`config.mk`:
```
export PLATFORM = asap7
export DESIGN_NAME = pipeline_hazard_ctrl
export DESIGN_NICKNAME = d
export VERILOG_FILES = /design/src/rtl/pipeline_hazard_ctrl_pkg.sv /design/src/rtl/pipeline_hazard_ctrl_sat_counter.sv /design/src/rtl/pipeline_hazard_ctrl.sv
export SDC_FILE = /design/constraint.sdc
export NUM_CORES = 1
export LEC_CHECK = 0
export BUFFER_PORTS_ARGS = -buffer_cell BUFx2_ASAP7_75t_R
export CAP_MARGIN = 15
export CELL_PAD_IN_SITES_DETAIL_PLACEMENT = 0
export CELL_PAD_IN_SITES_GLOBAL_PLACEMENT = 1
export CORE_ASPECT_RATIO = 0.6
export CORE_MARGIN = 1.2
export CORE_UTILIZATION = 40
export CORNER = BC
export CTS_CLUSTER_DIAMETER = 25
export DETAILED_ROUTE_END_ITERATION = 16
export GPL_ROUTABILITY_DRIVEN = 0
export GPL_TIMING_DRIVEN = 0
export MAX_ROUTING_LAYER = M5
export PLACE_DENSITY = 0.82
export SYNTH_ARGS = -nofsm -noshare
export SYNTH_HDL_FRONTEND = slang
export SYNTH_SLANG_ARGS = --single-unit
```
`constraint.sdc`:
```
# times in ps, capacitances in fF
create_clock -name clk -period 280 [get_ports clk]
set_input_delay 14 -clock clk [delete_from_list [all_inputs] [get_ports clk]]
set_output_delay 14 -clock clk [all_outputs]
set_load 2 [all_outputs]
```
`src/rtl/pipeline_hazard_ctrl_pkg.sv`:
```
// Shared definitions for the pipeline hazard controller:
// state encoding, default widths and pipeline control words.
package pipeline_pkg;

  localparam int DEF_REG_ADDR_W = 4;

  typedef enum logic [1:0] {
    ST_RUN      = 2'd0,
    ST_BR_FLUSH = 2'd1,
    ST_MEM_WAIT = 2'd2
  } state_t;

  typedef struct packed {
    logic pc_stall;
    logic if_id_stall;
    logic if_id_flush;
    logic id_ex_stall;
    logic id_ex_flush;
    logic ex_mem_stall;
  } ctrl_t;

  // NOP/bubble word: no holds, no flushes
  localparam ctrl_t CTRL_NOP   = 6'b000000;
  localparam ctrl_t CTRL_HOLD  = 6'b110101;
  localparam ctrl_t CTRL_BR    = 6'b001010;
  localparam ctrl_t CTRL_DRAIN = 6'b001000;
  localparam ctrl_t CTRL_LU    = 6'b110010;

endpackage

```
`src/rtl/pipeline_hazard_ctrl_sat_counter.sv`:
```
// Saturating up-counter used for the debug performance counters.
// Holds at all-ones; cleared only by reset.
module sat_counter #(
  parameter int WIDTH = 16
) (
  input  logic             clk,
  input  logic             reset,
  input  logic             inc,
  output logic [WIDTH-1:0] count
);

  always_ff @(posedge clk) begin
    if (reset) begin
      count <= '0;
    end else if (inc && (count != '1)) begin
      count <= count + 1'b1;
    end
  end

endmodule

```
`src/rtl/pipeline_hazard_ctrl.sv`:
```
// Stall/flush sequencing for the 5-stage pipeline: load-use,
// taken branches resolved in EX and data-memory waits.
module pipeline_hazard_ctrl
  import pipeline_pkg::*;
#(
  parameter int REG_ADDR_W   = DEF_REG_ADDR_W,
  parameter int FLUSH_CYCLES = 2,
  parameter int CNT_W        = 16
) (
  input  logic                  clk,
  input  logic                  reset,
  input  logic [REG_ADDR_W-1:0] id_rn,
  input  logic [REG_ADDR_W-1:0] id_rm,
  input  logic                  id_uses_rn,
  input  logic                  id_uses_rm,
  input  logic [REG_ADDR_W-1:0] ex_rd,
  input  logic                  ex_mem_read,
  input  logic                  branch_taken_ex,
  input  logic                  dmem_busy,
  output logic                  pc_stall,
  output logic                  if_id_stall,
  output logic                  if_id_flush,
  output logic                  id_ex_stall,
  output logic                  id_ex_flush,
  output logic                  ex_mem_stall,
  output logic [1:0]            state_out,
  output logic [CNT_W-1:0]      stall_cycles,
  output logic [CNT_W-1:0]      branch_flushes
);

  localparam logic [3:0] FLUSH_LAST = 4'(FLUSH_CYCLES - 1);

  state_t     state;
  state_t     state_nxt;
  state_t     eval;
  logic [3:0] cnt;
  logic [3:0] cnt_nxt;
  logic       resume;
  logic       resume_nxt;
  logic       load_use;
  logic       br_event;
  ctrl_t      ctl;
  ctrl_t      ctl_o;

  assign load_use = ex_mem_read &
    ((id_uses_rn & (ex_rd == id_rn)) |
     (id_uses_rm & (ex_rd == id_rm)));

  always_ff @(posedge clk) begin
    if (reset) begin
      state  <= ST_RUN;
      cnt    <= '0;
      resume <= 1'b0;
    end else begin
      state  <= state_nxt;
      cnt    <= cnt_nxt;
      resume <= resume_nxt;
    end
  end

  always_comb begin
    ctl        = CTRL_NOP;
    state_nxt  = state;
    cnt_nxt    = cnt;
    resume_nxt = resume;
    br_event   = 1'b0;
    eval       = state;
    // the wait's exit cycle behaves as the state it interrupted
    if ((state == ST_MEM_WAIT) && !dmem_busy) begin
      eval = resume ? ST_BR_FLUSH : ST_RUN;
    end
    case (eval)
      ST_MEM_WAIT: begin
        ctl = CTRL_HOLD;
      end
      ST_BR_FLUSH: begin
        if (dmem_busy) begin
          ctl        = CTRL_HOLD;
          resume_nxt = 1'b1;
          state_nxt  = ST_MEM_WAIT;
        end else begin
          ctl        = CTRL_DRAIN;
          cnt_nxt    = cnt - 4'd1;
          resume_nxt = 1'b0;
          state_nxt  = (cnt <= 4'd1) ? ST_RUN : ST_BR_FLUSH;
        end
      end
      default: begin
        state_nxt = ST_RUN;
        unique case (1'b1)
          dmem_busy: begin
            ctl        = CTRL_HOLD;
            resume_nxt = 1'b0;
            state_nxt  = ST_MEM_WAIT;
          end
          (!dmem_busy && branch_taken_ex): begin
            ctl       = CTRL_BR;
            br_event  = 1'b1;
            cnt_nxt   = FLUSH_LAST;
            state_nxt = (FLUSH_CYCLES > 1) ? ST_BR_FLUSH : ST_RUN;
          end
          (!dmem_busy && !branch_taken_ex && load_use): begin
            ctl = CTRL_LU;
          end
          default: begin
          end
        endcase
      end
    endcase
  end

  assign ctl_o        = reset ? CTRL_NOP : ctl;
  assign pc_stall     = ctl_o.pc_stall;
  assign if_id_stall  = ctl_o.if_id_stall;
  assign if_id_flush  = ctl_o.if_id_flush;
  assign id_ex_stall  = ctl_o.id_ex_stall;
  assign id_ex_flush  = ctl_o.id_ex_flush;
  assign ex_mem_stall = ctl_o.ex_mem_stall;
  assign state_out    = state;

  sat_counter #(.WIDTH(CNT_W)) u_stall_cnt (
    .clk   (clk),
    .reset (reset),
    .inc   (ctl_o.pc_stall),
    .count (stall_cycles)
  );

  sat_counter #(.WIDTH(CNT_W)) u_branch_cnt (
    .clk   (clk),
    .reset (reset),
    .inc   (br_event & ~reset),
    .count (branch_flushes)
  );

endmodule

```
==> results of run 1 <==
-- power breakdown --
group	switching [W]	internal [W]	total, W
clock	0.0000693	0.0000645	0.000134
sequential	0.00000301	0.000212	0.000215
combinational	0.0000241	0.0000245	0.0000487
total	0.0000965	0.000301	0.000398
-- through the flow --
step	instance area [µm²]	power [W]	worst slack, ps
global placement	36.74	0.0002711	37.02
CTS	37.70	0.0004007	40.61
global route	37.70	0.0004095	29.70
floorplan	31.19	0.0002571	49.52
detailed placement	36.74	0.0002711	37.30
finish	37.70	0.0003978	37.84
-- synthesized netlist by cell type, drive strengths merged --
| cell | number |
|---|---|
| AND2 | 15 |
| AND3 | 18 |
| AND4 | 3 |
| AO21 | 7 |
| AO22 | 1 |
| AO32 | 1 |
| AOI21 | 3 |
| AOI211 | 1 |
| AOI22 | 1 |
| AOI221 | 1 |
| BUF | 10 |
| DFFHQN | 39 |
| INV | 48 |
| NAND2 | 11 |
| NOR2 | 9 |
| NOR3 | 1 |
| OA21 | 6 |
| OA211 | 9 |
| OA221 | 1 |
| OAI21 | 15 |
| OAI22 | 1 |
| OR2 | 10 |
| OR3 | 19 |
| OR4 | 10 |
| OR5 | 4 |
| XNOR2 | 11 |
-- registers in the layout, indices dropped and copies added, names as in the netlist --
| signal | flops |
|---|---|
| u_stall_cnt.count | 16 |
| state_out | 2 |
| cnt | 4 |
| resume | 1 |
| u_branch_cnt.count | 16 |
-- worst paths after layout --
check / slack [ps] / to / startpoint / cells past startpoint
hold reg to reg: 46 / u_stall_cnt.count[14] / u_stall_cnt.count[14] / 1
hold / removal: 4 / cnt[2] / reset / 3
setup reg to reg: 38 / u_branch_cnt.count[11] / u_branch_cnt.count[0] / 8
setup / recovery: 38 / u_branch_cnt.count[11] / u_branch_cnt.count[0] / 8
-- layer usage --
| layer | part of all wire, % | vias to the layer above | GRT usage [%] |
|---|---|---|---|
| M7 | 0 | - | - |
| M6 | 0 | 0 | - |
| M5 | 4.6 | 0 | 2.498 |
| M4 | 7.2 | 36 | 2.649 |
| M3 | 40 | 103 | 9.389 |
| M2 | 48 | 1168 | 14.39 |
| M1 | - | 976 | - |
-- logic make-up after synthesis --
family	Yosys count	synth area share, %
AO/OA/AOI/OAI	47	17.72
XOR/XNOR	11	5.750
buffers and inverters	58	10.10
flip-flops	39	36.47
AND/OR/NAND/NOR	100	29.97
-- layout make-up --
| class | instances | area (µm²) | share of cell area, % |
|---|---|---|---|
| tap | 48 | 1.400 | 3.712 |
| multi-input combinational | 158 | 16.66 | 44.20 |
| inverter | 48 | 2.129 | 5.646 |
| timing repair buffer | 59 | 4.301 | 11.41 |
| buffer | 10 | 1.021 | 2.707 |
| clock buffer | 8 | 0.8165 | 2.166 |
| sequential | 39 | 11.37 | 30.16 |
-- worst max-delay path: stages (launching register included) --
cell      delay (ps)
DFFHQNx1          48
OR4x1             27
OR5x1             34
NOR3x1            13
OR3x2             34
BUFx6f            20
OR3x1             25
NAND2x1            9
AND3x2            21
-- cell usage in the layout (no fill, tap or decap), drive strengths merged --
cell type  instances
AO22               1
NOR2               9
BUF               77
DFFHQN            39
OA21               6
AOI211             1
OR4               10
AND3              18
NOR3               1
AOI21              3
OA221              1
OAI21             15
NAND2             11
INV               48
AOI221             1
OA211              9
XNOR2             11
OR5                4
AO32               1
OAI22              1
AO21               7
OR2               10
OR3               19
AND2              15
AOI22              1
AND4               3
-- repair_timing --
| item | CTS | global route |
|---|---|---|
| gates resized for setup | 0 | 0 |
| hold endpoints to repair | 3 | 0 |
| setup endpoints to repair | 0 | 0 |
| hold buffers | 2 | 0 |
==> impl_metrics.py, run 1 <==
metrics = {
    "place": {
        "place.port_buffers": 57,
        "dp_cells": 360,
        "dp_hpwl_um": 460.3,
    },
    "synthesis": {
        "post_synth_num_cell_types": 34,
        "synth_sequential_area_ratio_pct": 36.47,
        "synthCells": 255,
        "synth.area.top_cells": "DFFHQNx1 36%, INVx1 6.5%, OAI21x1 5.6%, XNOR2x2 4.6%, AND3x1 4.5%",
        "ys.warnings.count": 1,
        "synth-seq-cells": 39,
        "synth.top_cell.area_share_pct": 36.47,
        "postSynthAreaPerCell_um2": 0.1223,
        "syn-cell-area_um2": 31.19,
        "synth_nets": 274,
        "netlist.top_cell.by_area": "DFFHQNx1",
    },
    "route": {
        "drt-pass1-iter-count": 3,
        "route.final.wire_length_um": 581,
        "route.detailed.vias_per_inst": 6.170,
        "drc": 0,
        "routed-via-count": 2283,
        "detail_route.wirelength.m2_um": 281,
        "wl_per_cell_um": 1.570,
        "detail_route.iter0.violations": 24,
        "route.m4.wl_um": 42,
        "ant_nets": 0,
        "wl_m3_um": 230,
    },
    "timing": {
        "finalWorstPathRequiredPeriod_ps": 242.2,
        "setup_viol": 0,
        "worst_slew_pin_slew_ps": 43.93,
        "timing.final.max_slew_violations": 0,
        "fin_worst_skew_ps": 2.323,
        "grt_setup_unrepaired": "false",
        "final_hold_slack_ps": 4.458,
        "relSlewSlack_pct": 86.27,
        "achievable-frequency_mhz": 4130,
        "finalHoldViolCount": 0,
        "setup_tns_final_ps": 0,
        "final_min_period_over_clock_period_pct": 86.49,
    },
    "clocking": {
        "cts_num_sinks": 39,
        "ctsHtreeMaxLevel": 2,
        "cts.reportedPaths.clkPinSlew_ps": 17,
        "post-cts-setup-buffers": 0,
        "numCtsBuffers": 5,
        "root_buffer": "BUFx4",
        "cts_tree": "built",
        "cts_max_path_buffers": 2,
        "clk-insertion-delay-late_ps": 42,
    },
    "floorplan": {
        "fp.dieW_um": 13.80,
        "core_area_um2": 73.48,
        "floorplan.io_pins": 59,
        "design.die.area_um2": 127.5,
        "core.rowCount": 24,
        "die-height_um": 9.239,
        "initial_core_utilization_pct": 42.44,
    },
    "worst_setup_path": {
        "critPathLaunchType": "flop",
        "req_time_crit_path_ps": 315,
        "crit_arrival_ps": 277,
        "critical_path.max_fanout": 10,
        "crit_path_end_kind": "flop",
        "crit_type": "reg2reg",
    },
    "finish": {
        "layoutNonFillerInstCount": 370,
        "fillCellCount": 412,
        "fin_util_pct": 51.31,
        "syn_to_final_growth_pct": 20.90,
        "proportion_of_layout_cells_with_a_drive_suffix_above_1_pct": 42.86,
        "antennaDiodeCount": 0,
        "finish.net_count": 340,
    },
    "global_route": {
        "grtUsageTotal_pct": 7.629,
        "pin_count_of_the_biggest_net_entering_global_routing": 12,
        "grt_pass1_wl_um": 978,
        "grt_overflow": 0,
        "first_global_vias": 2214,
    },
    "pwr": {
        "peakVddDrop_mv": 2.692,
        "power.density_nw_per_um2": 10550,
        "power.static_leakage_nw": 24.70,
    },
    "status": {
        "status": "completed",
    },
    "worst_hold_path": {
        "hp-class": "in2reg",
    },
    "job": {
        "max-cap-violations": 0,
    },
}
Power figures use the tool's default switching activity.
==> run 2: changes to the inputs <==
--- a/config.mk
+++ b/config.mk
@@ -5,20 +5,22 @@
 export SDC_FILE = /design/constraint.sdc
 export NUM_CORES = 1
 export LEC_CHECK = 0
+export ABC_AREA = 1
 export BUFFER_PORTS_ARGS = -buffer_cell BUFx2_ASAP7_75t_R
 export CAP_MARGIN = 15
-export CELL_PAD_IN_SITES_DETAIL_PLACEMENT = 0
-export CELL_PAD_IN_SITES_GLOBAL_PLACEMENT = 1
+export CELL_PAD_IN_SITES_DETAIL_PLACEMENT = 2
+export CELL_PAD_IN_SITES_GLOBAL_PLACEMENT = 2
 export CORE_ASPECT_RATIO = 0.6
 export CORE_MARGIN = 1.2
-export CORE_UTILIZATION = 40
+export CORE_UTILIZATION = 37
 export CORNER = BC
+export CTS_BUF_LIST = BUFx4_ASAP7_75t_R
 export CTS_CLUSTER_DIAMETER = 25
 export DETAILED_ROUTE_END_ITERATION = 16
 export GPL_ROUTABILITY_DRIVEN = 0
 export GPL_TIMING_DRIVEN = 0
 export MAX_ROUTING_LAYER = M5
-export PLACE_DENSITY = 0.82
+export PLACE_DENSITY = 0.86
 export SYNTH_ARGS = -nofsm -noshare
 export SYNTH_HDL_FRONTEND = slang
 export SYNTH_SLANG_ARGS = --single-unit
==> run 2 against run 1 <==
Net effect:
- area after synthesis up 32%
- non-clock buffer count increased by 2
- power is 2.0% higher
- count of clock-buffer cells in the layout down 3
- critical path type is now reg2out
==> impl_metrics.py, run 2 <==
metrics = {
    "synthesis": {
        "synth_nets": 344,
        "synth.top_cell.area_share_pct": 27.62,
        "post_synth_num_cell_types": 32,
        "ys_dominant_reg_cell": "DFFHQNx1",
        "netlist.top_cell.by_area": "DFFHQNx1",
        "synth_sequential_area_ratio_pct": 27.62,
        "ys.warnings.count": 1,
        "synthCells": 325,
        "synthArstFlopShare_pct": 0,
        "synth-seq-cells": 39,
        "postSynthAreaPerCell_um2": 0.1267,
        "syn-cell-area_um2": 41.17,
        "most_numerous_cell_in_the_yosys_netlist": "INVx1",
        "synth.area.top_cells": "DFFHQNx1 28%, XOR2x2 8.6%, AOI21x1 8.2%, OAI21x1 7.9%, NAND2x1 7.6%",
        "most_numerous_cell_types_in_the_synthesized_netlist": "48 x INVx1, 39 x DFFHQNx1, 36 x NAND2x1, 29 x AOI21x1, 29 x NOR2x1",
    },
    "pwr": {
        "power.combinational.fraction_pct": 16.2,
        "seqPwrFrac_pct": 52.9,
        "design_power_total_w": 0.0004058,
        "switching_power_w": 0.0001190,
        "peakVddDrop_mv": 2.477,
        "power.static_leakage_nw": 30.45,
        "power.density_nw_per_um2": 8483,
        "internal-power_w": 0.0002868,
        "netSwitchingFraction_pct": 29.32,
        "p_clk_share_pct": 30.9,
    },
    "worst_setup_path": {
        "critical_path.max_fanout": 17,
        "timing.critical_path.cells": "INVx2 -> NAND2x1 -> OAI21x1 -> OR3x1 -> OAI21x1 -> BUFx3 -> BUFx2 -> BUFx2",
        "critPathSlowestCell": "DFFHQNx1",
        "critPathLaunch": "state_out[1]",
        "crit_arrival_ps": 248,
        "cp_slowest_stage_delay_ps": 49,
        "timing.rr.start": "u_stall_cnt.count[0]",
        "crit_path_end_kind": "primary output",
        "critPathLaunchType": "flop",
        "req_time_crit_path_ps": 266,
        "crit_type": "reg2out",
    },
    "place": {
        "place.port_buffers": 57,
        "dp_hpwl_um": 742.1,
        "dp_cells": 440,
        "place_area_um2": 47.02,
    },
    "finish": {
        "finish.net_count": 410,
        "fillCellCount": 712,
        "layout.cells.most_common_list": "66 x BUFx2, 48 x INVx1, 39 x DFFHQNx1",
        "mostFrequentLayoutCell": "BUFx2",
        "final_area_um2": 47.84,
        "proportion_of_layout_cells_with_a_drive_suffix_above_1_pct": 36.48,
        "antennaDiodeCount": 0,
        "top_regs": "u_branch_cnt.count (16), u_stall_cnt.count (16), cnt (4)",
        "layoutNonFillerInstCount": 450,
        "syn_to_final_growth_pct": 16.18,
    },
    "route": {
        "drt-pass1-iter-count": 3,
        "wl_m3_um": 376,
        "wl_per_cell_um": 1.964,
        "route.m4.wl_um": 71,
        "route.detailed.vias_per_inst": 6.316,
        "route.final.wire_length_um": 884,
        "detail_route.iter0.violations": 33,
        "drc": 0,
        "ant_nets": 0,
        "detail_route.wirelength.m2_um": 406,
        "routed-via-count": 2842,
    },
    "clocking": {
        "root_buffer": "BUFx4",
        "ctsHtreeMaxLevel": 2,
        "cts_tree": "built",
        "post-cts-setup-buffers": 0,
        "cts_num_sinks": 39,
        "cts.reportedPaths.clkPinSlew_ps": 18,
        "cts_max_path_buffers": 2,
        "clk-insertion-delay-late_ps": 43,
        "numCtsBuffers": 5,
    },
    "floorplan": {
        "fp.dieW_um": 16.02,
        "core_area_um2": 106.1,
        "design.die.area_um2": 169.3,
        "floorplan.io_pins": 59,
        "die-height_um": 10.57,
        "initial_core_utilization_pct": 38.80,
        "core.rowCount": 29,
    },
    "global_route": {
        "grt_pass1_wl_mm": 1.419,
        "grtUsageTotal_pct": 8.508,
        "first_global_vias": 2910,
        "grt_overflow": 0,
        "pin_count_of_the_biggest_net_entering_global_routing": 13,
    },
    "timing": {
        "timing.final.max_slew_violations": 0,
        "achievable-frequency_mhz": 3812,
        "finalHoldViolCount": 0,
        "setup_viol": 0,
        "fin_worst_skew_ps": 2.589,
        "worst_slew_pin_slew_ps": 61.47,
        "final_min_period_over_clock_period_pct": 93.68,
        "finalWorstPathRequiredPeriod_ps": 262.3,
        "setup_tns_final_ps": 0,
        "relSlewSlack_pct": 80.79,
        "grt_setup_unrepaired": "false",
    },
    "worst_hold_path": {
        "hp-class": "in2reg",
        "worst_hold_startpoint": "dmem_busy",
    },
    "job": {
        "max-cap-violations": 0,
    },
    "status": {
        "status": "completed",
    },
}
run 2: cell types whose count changed after synthesis, moves of 13 or more:
| cell | before | now |
|---|---|---|
| NAND2x1 | 11 | 36 |
| OAI21x1 | 15 | 28 |
| XOR2x2 | 0 | 22 |
| AOI21x1 | 3 | 29 |
| NAND3x1 | 0 | 18 |
| NOR2x1 | 9 | 29 |
run 2: critical path, delay by kind of cell (launching register included):
kind / cells / cell delay, ps
buffers and inverters: 4 / 80
DFF: 1 / 49
and+or+nand+nor: 2 / 43
AOI/OAI and AO/OA: 2 / 30
run 2: cell type report:
| cell class | instances | area (µm²) | share of cell area, % |
|---|---|---|---|
| multi-input combinational | 218 | 25.85 | 54.04 |
| sequential | 39 | 11.37 | 23.77 |
| timing repair buffer | 60 | 4.374 | 9.144 |
| inverter | 56 | 2.639 | 5.517 |
| tap | 58 | 1.691 | 3.536 |
| buffer | 11 | 1.196 | 2.499 |
| clock buffer | 5 | 0.5103 | 1.067 |
| clock inverter | 3 | 0.2041 | 0.4267 |
run 2: layer usage:
metal / part of all wire (%) / GRT usage (%)
M2: 46 / 15.32
M3: 43 / 11.82
M4: 8.0 / 2.833
M5: 3.4 / 1.937
M6: 0 / -
M7: 0 / -
run 2: through the flow:
step	utilization, %	setup WS (ps)	hold slack [ps]
CTS	45.18	7.147	2.895
finish	45.07	17.69	4.402
global route	45.07	4.880	3.377
detailed placement	44.31	47.91	33.98
floorplan	-	67.80	19.61
global placement	44.31	51.15	33.70
run 2: cells by family after synthesis:
group                  share of synthesized area [%]
buffers and inverters                          9.596
flip-flops                                     27.62
XOR/XNOR                                       10.52
AND/OR/NAND/NOR                                31.41
AO/OA/AOI/OAI                                  20.86
run 2: timing repair:
| action | 4_1_cts | 5_1_grt |
|---|---|---|
| setup endpoints to repair | 0 | 1 |
| hold buffers | 3 | 0 |
| hold endpoints to repair | 3 | 0 |
| resized for setup | 0 | 0 |
run 2: power by group through the flow:
stage	combinational, W	sequential [W]	clock, W
2_1_floorplan	0.0000493	0.000222	0
3_3_place_gp	0.0000648	0.000223	0
3_5_place_dp	0.0000660	0.000223	0
4_1_cts	0.0000670	0.000215	0.000130
5_1_grt	0.0000691	0.000215	0.000135
6_report	0.0000656	0.000215	0.000126
run 2: path summary, 6_finish.rpt:
path                                end  slack [ps]  cells after the start
setup / recovery               pc_stall          18                      8
hold / removal             state_out[1]           4                      4
setup reg to reg  u_stall_cnt.count[11]          49                     10
hold reg to reg   u_branch_cnt.count[7]          37                      1
==> run 3: changes to the inputs <==
--- a/config.mk
+++ b/config.mk
@@ -5,14 +5,13 @@
 export SDC_FILE = /design/constraint.sdc
 export NUM_CORES = 1
 export LEC_CHECK = 0
-export ABC_AREA = 1
+export ABC_AREA = 0
 export BUFFER_PORTS_ARGS = -buffer_cell BUFx2_ASAP7_75t_R
 export CAP_MARGIN = 15
 export CELL_PAD_IN_SITES_DETAIL_PLACEMENT = 2
 export CELL_PAD_IN_SITES_GLOBAL_PLACEMENT = 2
-export CORE_ASPECT_RATIO = 0.6
 export CORE_MARGIN = 1.2
-export CORE_UTILIZATION = 37
+export CORE_UTILIZATION = 35
 export CORNER = BC
 export CTS_BUF_LIST = BUFx4_ASAP7_75t_R
 export CTS_CLUSTER_DIAMETER = 25
@@ -20,7 +19,7 @@
 export GPL_ROUTABILITY_DRIVEN = 0
 export GPL_TIMING_DRIVEN = 0
 export MAX_ROUTING_LAYER = M5
-export PLACE_DENSITY = 0.86
+export PLACE_DENSITY = 0.87
 export SYNTH_ARGS = -nofsm -noshare
 export SYNTH_HDL_FRONTEND = slang
 export SYNTH_SLANG_ARGS = --single-unit
==> run 3 against run 2 <==
Net effect:
- critical path type is now reg2reg
- non-clock buffer count decreased by 2
- clock power down 3%
- count of clock-buffer cells in the layout stayed put
- utilization shrank 0.82 points
- sequential power about the same
- sequential share of layout area is 6.0 points higher
- flip-flop and latch count stayed put
==> impl_metrics.py, run 3 (synthesis gave the netlist of run 1 again) <==
metrics = {
    "finish": {
        "layout.cells.most_common_list": "65 x BUFx2, 46 x INVx1, 39 x DFFHQNx1",
        "mostFrequentLayoutCell": "BUFx2",
        "syn_to_final_growth_pct": 22.39,
        "top_regs": "u_branch_cnt.count (16), u_stall_cnt.count (16), cnt (4)",
        "proportion_of_layout_cells_with_a_drive_suffix_above_1_pct": 42.86,
        "finish.net_count": 340,
        "antennaDiodeCount": 0,
    },
    "pwr": {
        "power.density_nw_per_um2": 10130,
        "design_power_total_w": 0.0003867,
        "power.static_leakage_nw": 24.60,
        "peakVddDrop_mv": 2.402,
    },
    "floorplan": {
        "die-height_um": 11.84,
        "core_area_um2": 86.26,
        "initial_core_utilization_pct": 36.16,
        "floorplan.io_pins": 59,
        "core.rowCount": 34,
        "fp.dieW_um": 11.84,
        "design.die.area_um2": 140.2,
    },
    "timing": {
        "achievable-frequency_mhz": 4128,
        "setup_tns_final_ps": 0,
        "worst_slew_pin_slew_ps": 44.57,
        "relSlewSlack_pct": 86.07,
        "grt_setup_unrepaired": "false",
        "setup_viol": 0,
        "timing.final.max_slew_violations": 0,
        "fin_worst_skew_ps": 2.595,
        "finalWorstPathRequiredPeriod_ps": 242.3,
        "final_min_period_over_clock_period_pct": 86.52,
        "finalHoldViolCount": 0,
    },
    "worst_hold_path": {
        "worst_hold_path.endpoint": "state_out[0]",
        "timing.hold.worst_path_depth": 4,
        "hp-class": "in2reg",
        "worst_hold_startpoint": "dmem_busy",
    },
    "clocking": {
        "post-cts-setup-buffers": 0,
        "cts_tree": "built",
        "cts_max_path_buffers": 2,
        "cts.reportedPaths.clkPinSlew_ps": 18,
        "ctsHtreeMaxLevel": 2,
        "root_buffer": "BUFx4",
        "numCtsBuffers": 5,
        "hold_buffers": 2,
        "clk-insertion-delay-late_ps": 42,
        "cts_resized": 0,
        "cts_num_sinks": 39,
    },
    "worst_setup_path": {
        "critPathLaunchType": "flop",
        "rr_worst_depth": 8,
        "critical_path.max_fanout": 10,
        "crit_path_end_kind": "flop",
        "worst-r2r-setup-slack_ps": 38,
        "regToRegEndpoint": "u_branch_cnt.count[11]",
        "crit_arrival_ps": 279,
        "crit_type": "reg2reg",
        "timing.rr.start": "u_branch_cnt.count[0]",
        "req_time_crit_path_ps": 316,
    },
    "route": {
        "route.detailed.vias_per_inst": 6.000,
        "drc": 0,
        "routed-via-count": 2340,
        "wl_per_cell_um": 1.803,
        "ant_nets": 0,
        "route.final.wire_length_um": 703,
        "drt-pass1-iter-count": 2,
        "detail_route.iter0.violations": 32,
    },
    "global_route": {
        "first_global_vias": 2450,
        "grt_overflow": 0,
        "pin_count_of_the_biggest_net_entering_global_routing": 13,
        "grtUsageTotal_pct": 8.333,
        "grt_pass1_wl_mm": 1.162,
    },
    "place": {
        "place.port_buffers": 57,
        "dp_hpwl_um": 570.1,
    },
    "status": {
        "status": "completed",
    },
    "job": {
        "max-cap-violations": 0,
    },
}
==> run 3: power breakdown <==
group	switching, W	internal, W
Clock	0.0000749	0.0000472
Combinational	0.0000251	0.0000245
Sequential	0.00000307	0.000212
==> run 3: worst max-delay path by stage <==
stage | cells after the start | from | slack [ps] | end
after floorplan | 6 | u_branch_cnt.count[0] | 50 | u_branch_cnt.count[13]
after global placement | 8 | u_branch_cnt.count[0] | 37 | u_branch_cnt.count[11]
after detailed placement | 8 | u_branch_cnt.count[0] | 36 | u_branch_cnt.count[11]
after CTS | 6 | u_branch_cnt.count[0] | 39 | u_branch_cnt.count[13]
after global routing | 8 | u_branch_cnt.count[0] | 28 | u_branch_cnt.count[11]
final | 8 | u_branch_cnt.count[0] | 38 | u_branch_cnt.count[11]
==> run 3: critical path: stages (launching register included) <==
cell	delay, ps
DFFHQNx1	49
OR4x1	28
OR5x1	35
NOR3x1	12
OR3x2	33
BUFx6f	20
OR3x1	25
NAND2x1	9
AND3x2	21
==> run 3: final cells by class <==
class | count | area, µm²
fillers | 594 | 48.08
multi-input cells | 158 | 16.66
flip-flops and latches | 39 | 11.37
repair buffers | 59 | 4.301
inverters | 48 | 2.129
well taps | 68 | 1.983
plain buffers | 10 | 1.021
clock buffers | 5 | 0.5103
clock inverters | 3 | 0.1895
==> run 3: per-layer routing <==
metal  up-vias  track usage, %  wire (µm)
M1         976               -          -
M2        1245           14.13        302
M3          98           12.44        317
M4          21           2.865         61
M5           0           1.763         22
M6           0               -          0
M7           -               -          0
==> run 3: metrics by stage <==
step / hold slack, ps / cells / utilization [%] / setup WS [ps] / cell area [µm²]
after floorplan: 30.62 / 255 / - / 49.52 / 31.19
after global placement: 32.39 / 380 / 43.27 / 36.66 / 37.32
after detailed placement: 32.29 / 380 / 43.27 / 36.17 / 37.32
after CTS: 0.6454 / 390 / 44.25 / 38.90 / 38.17
after global routing: 1.017 / 390 / 44.25 / 28.40 / 38.17
final: 2.050 / 390 / 44.25 / 37.74 / 38.17
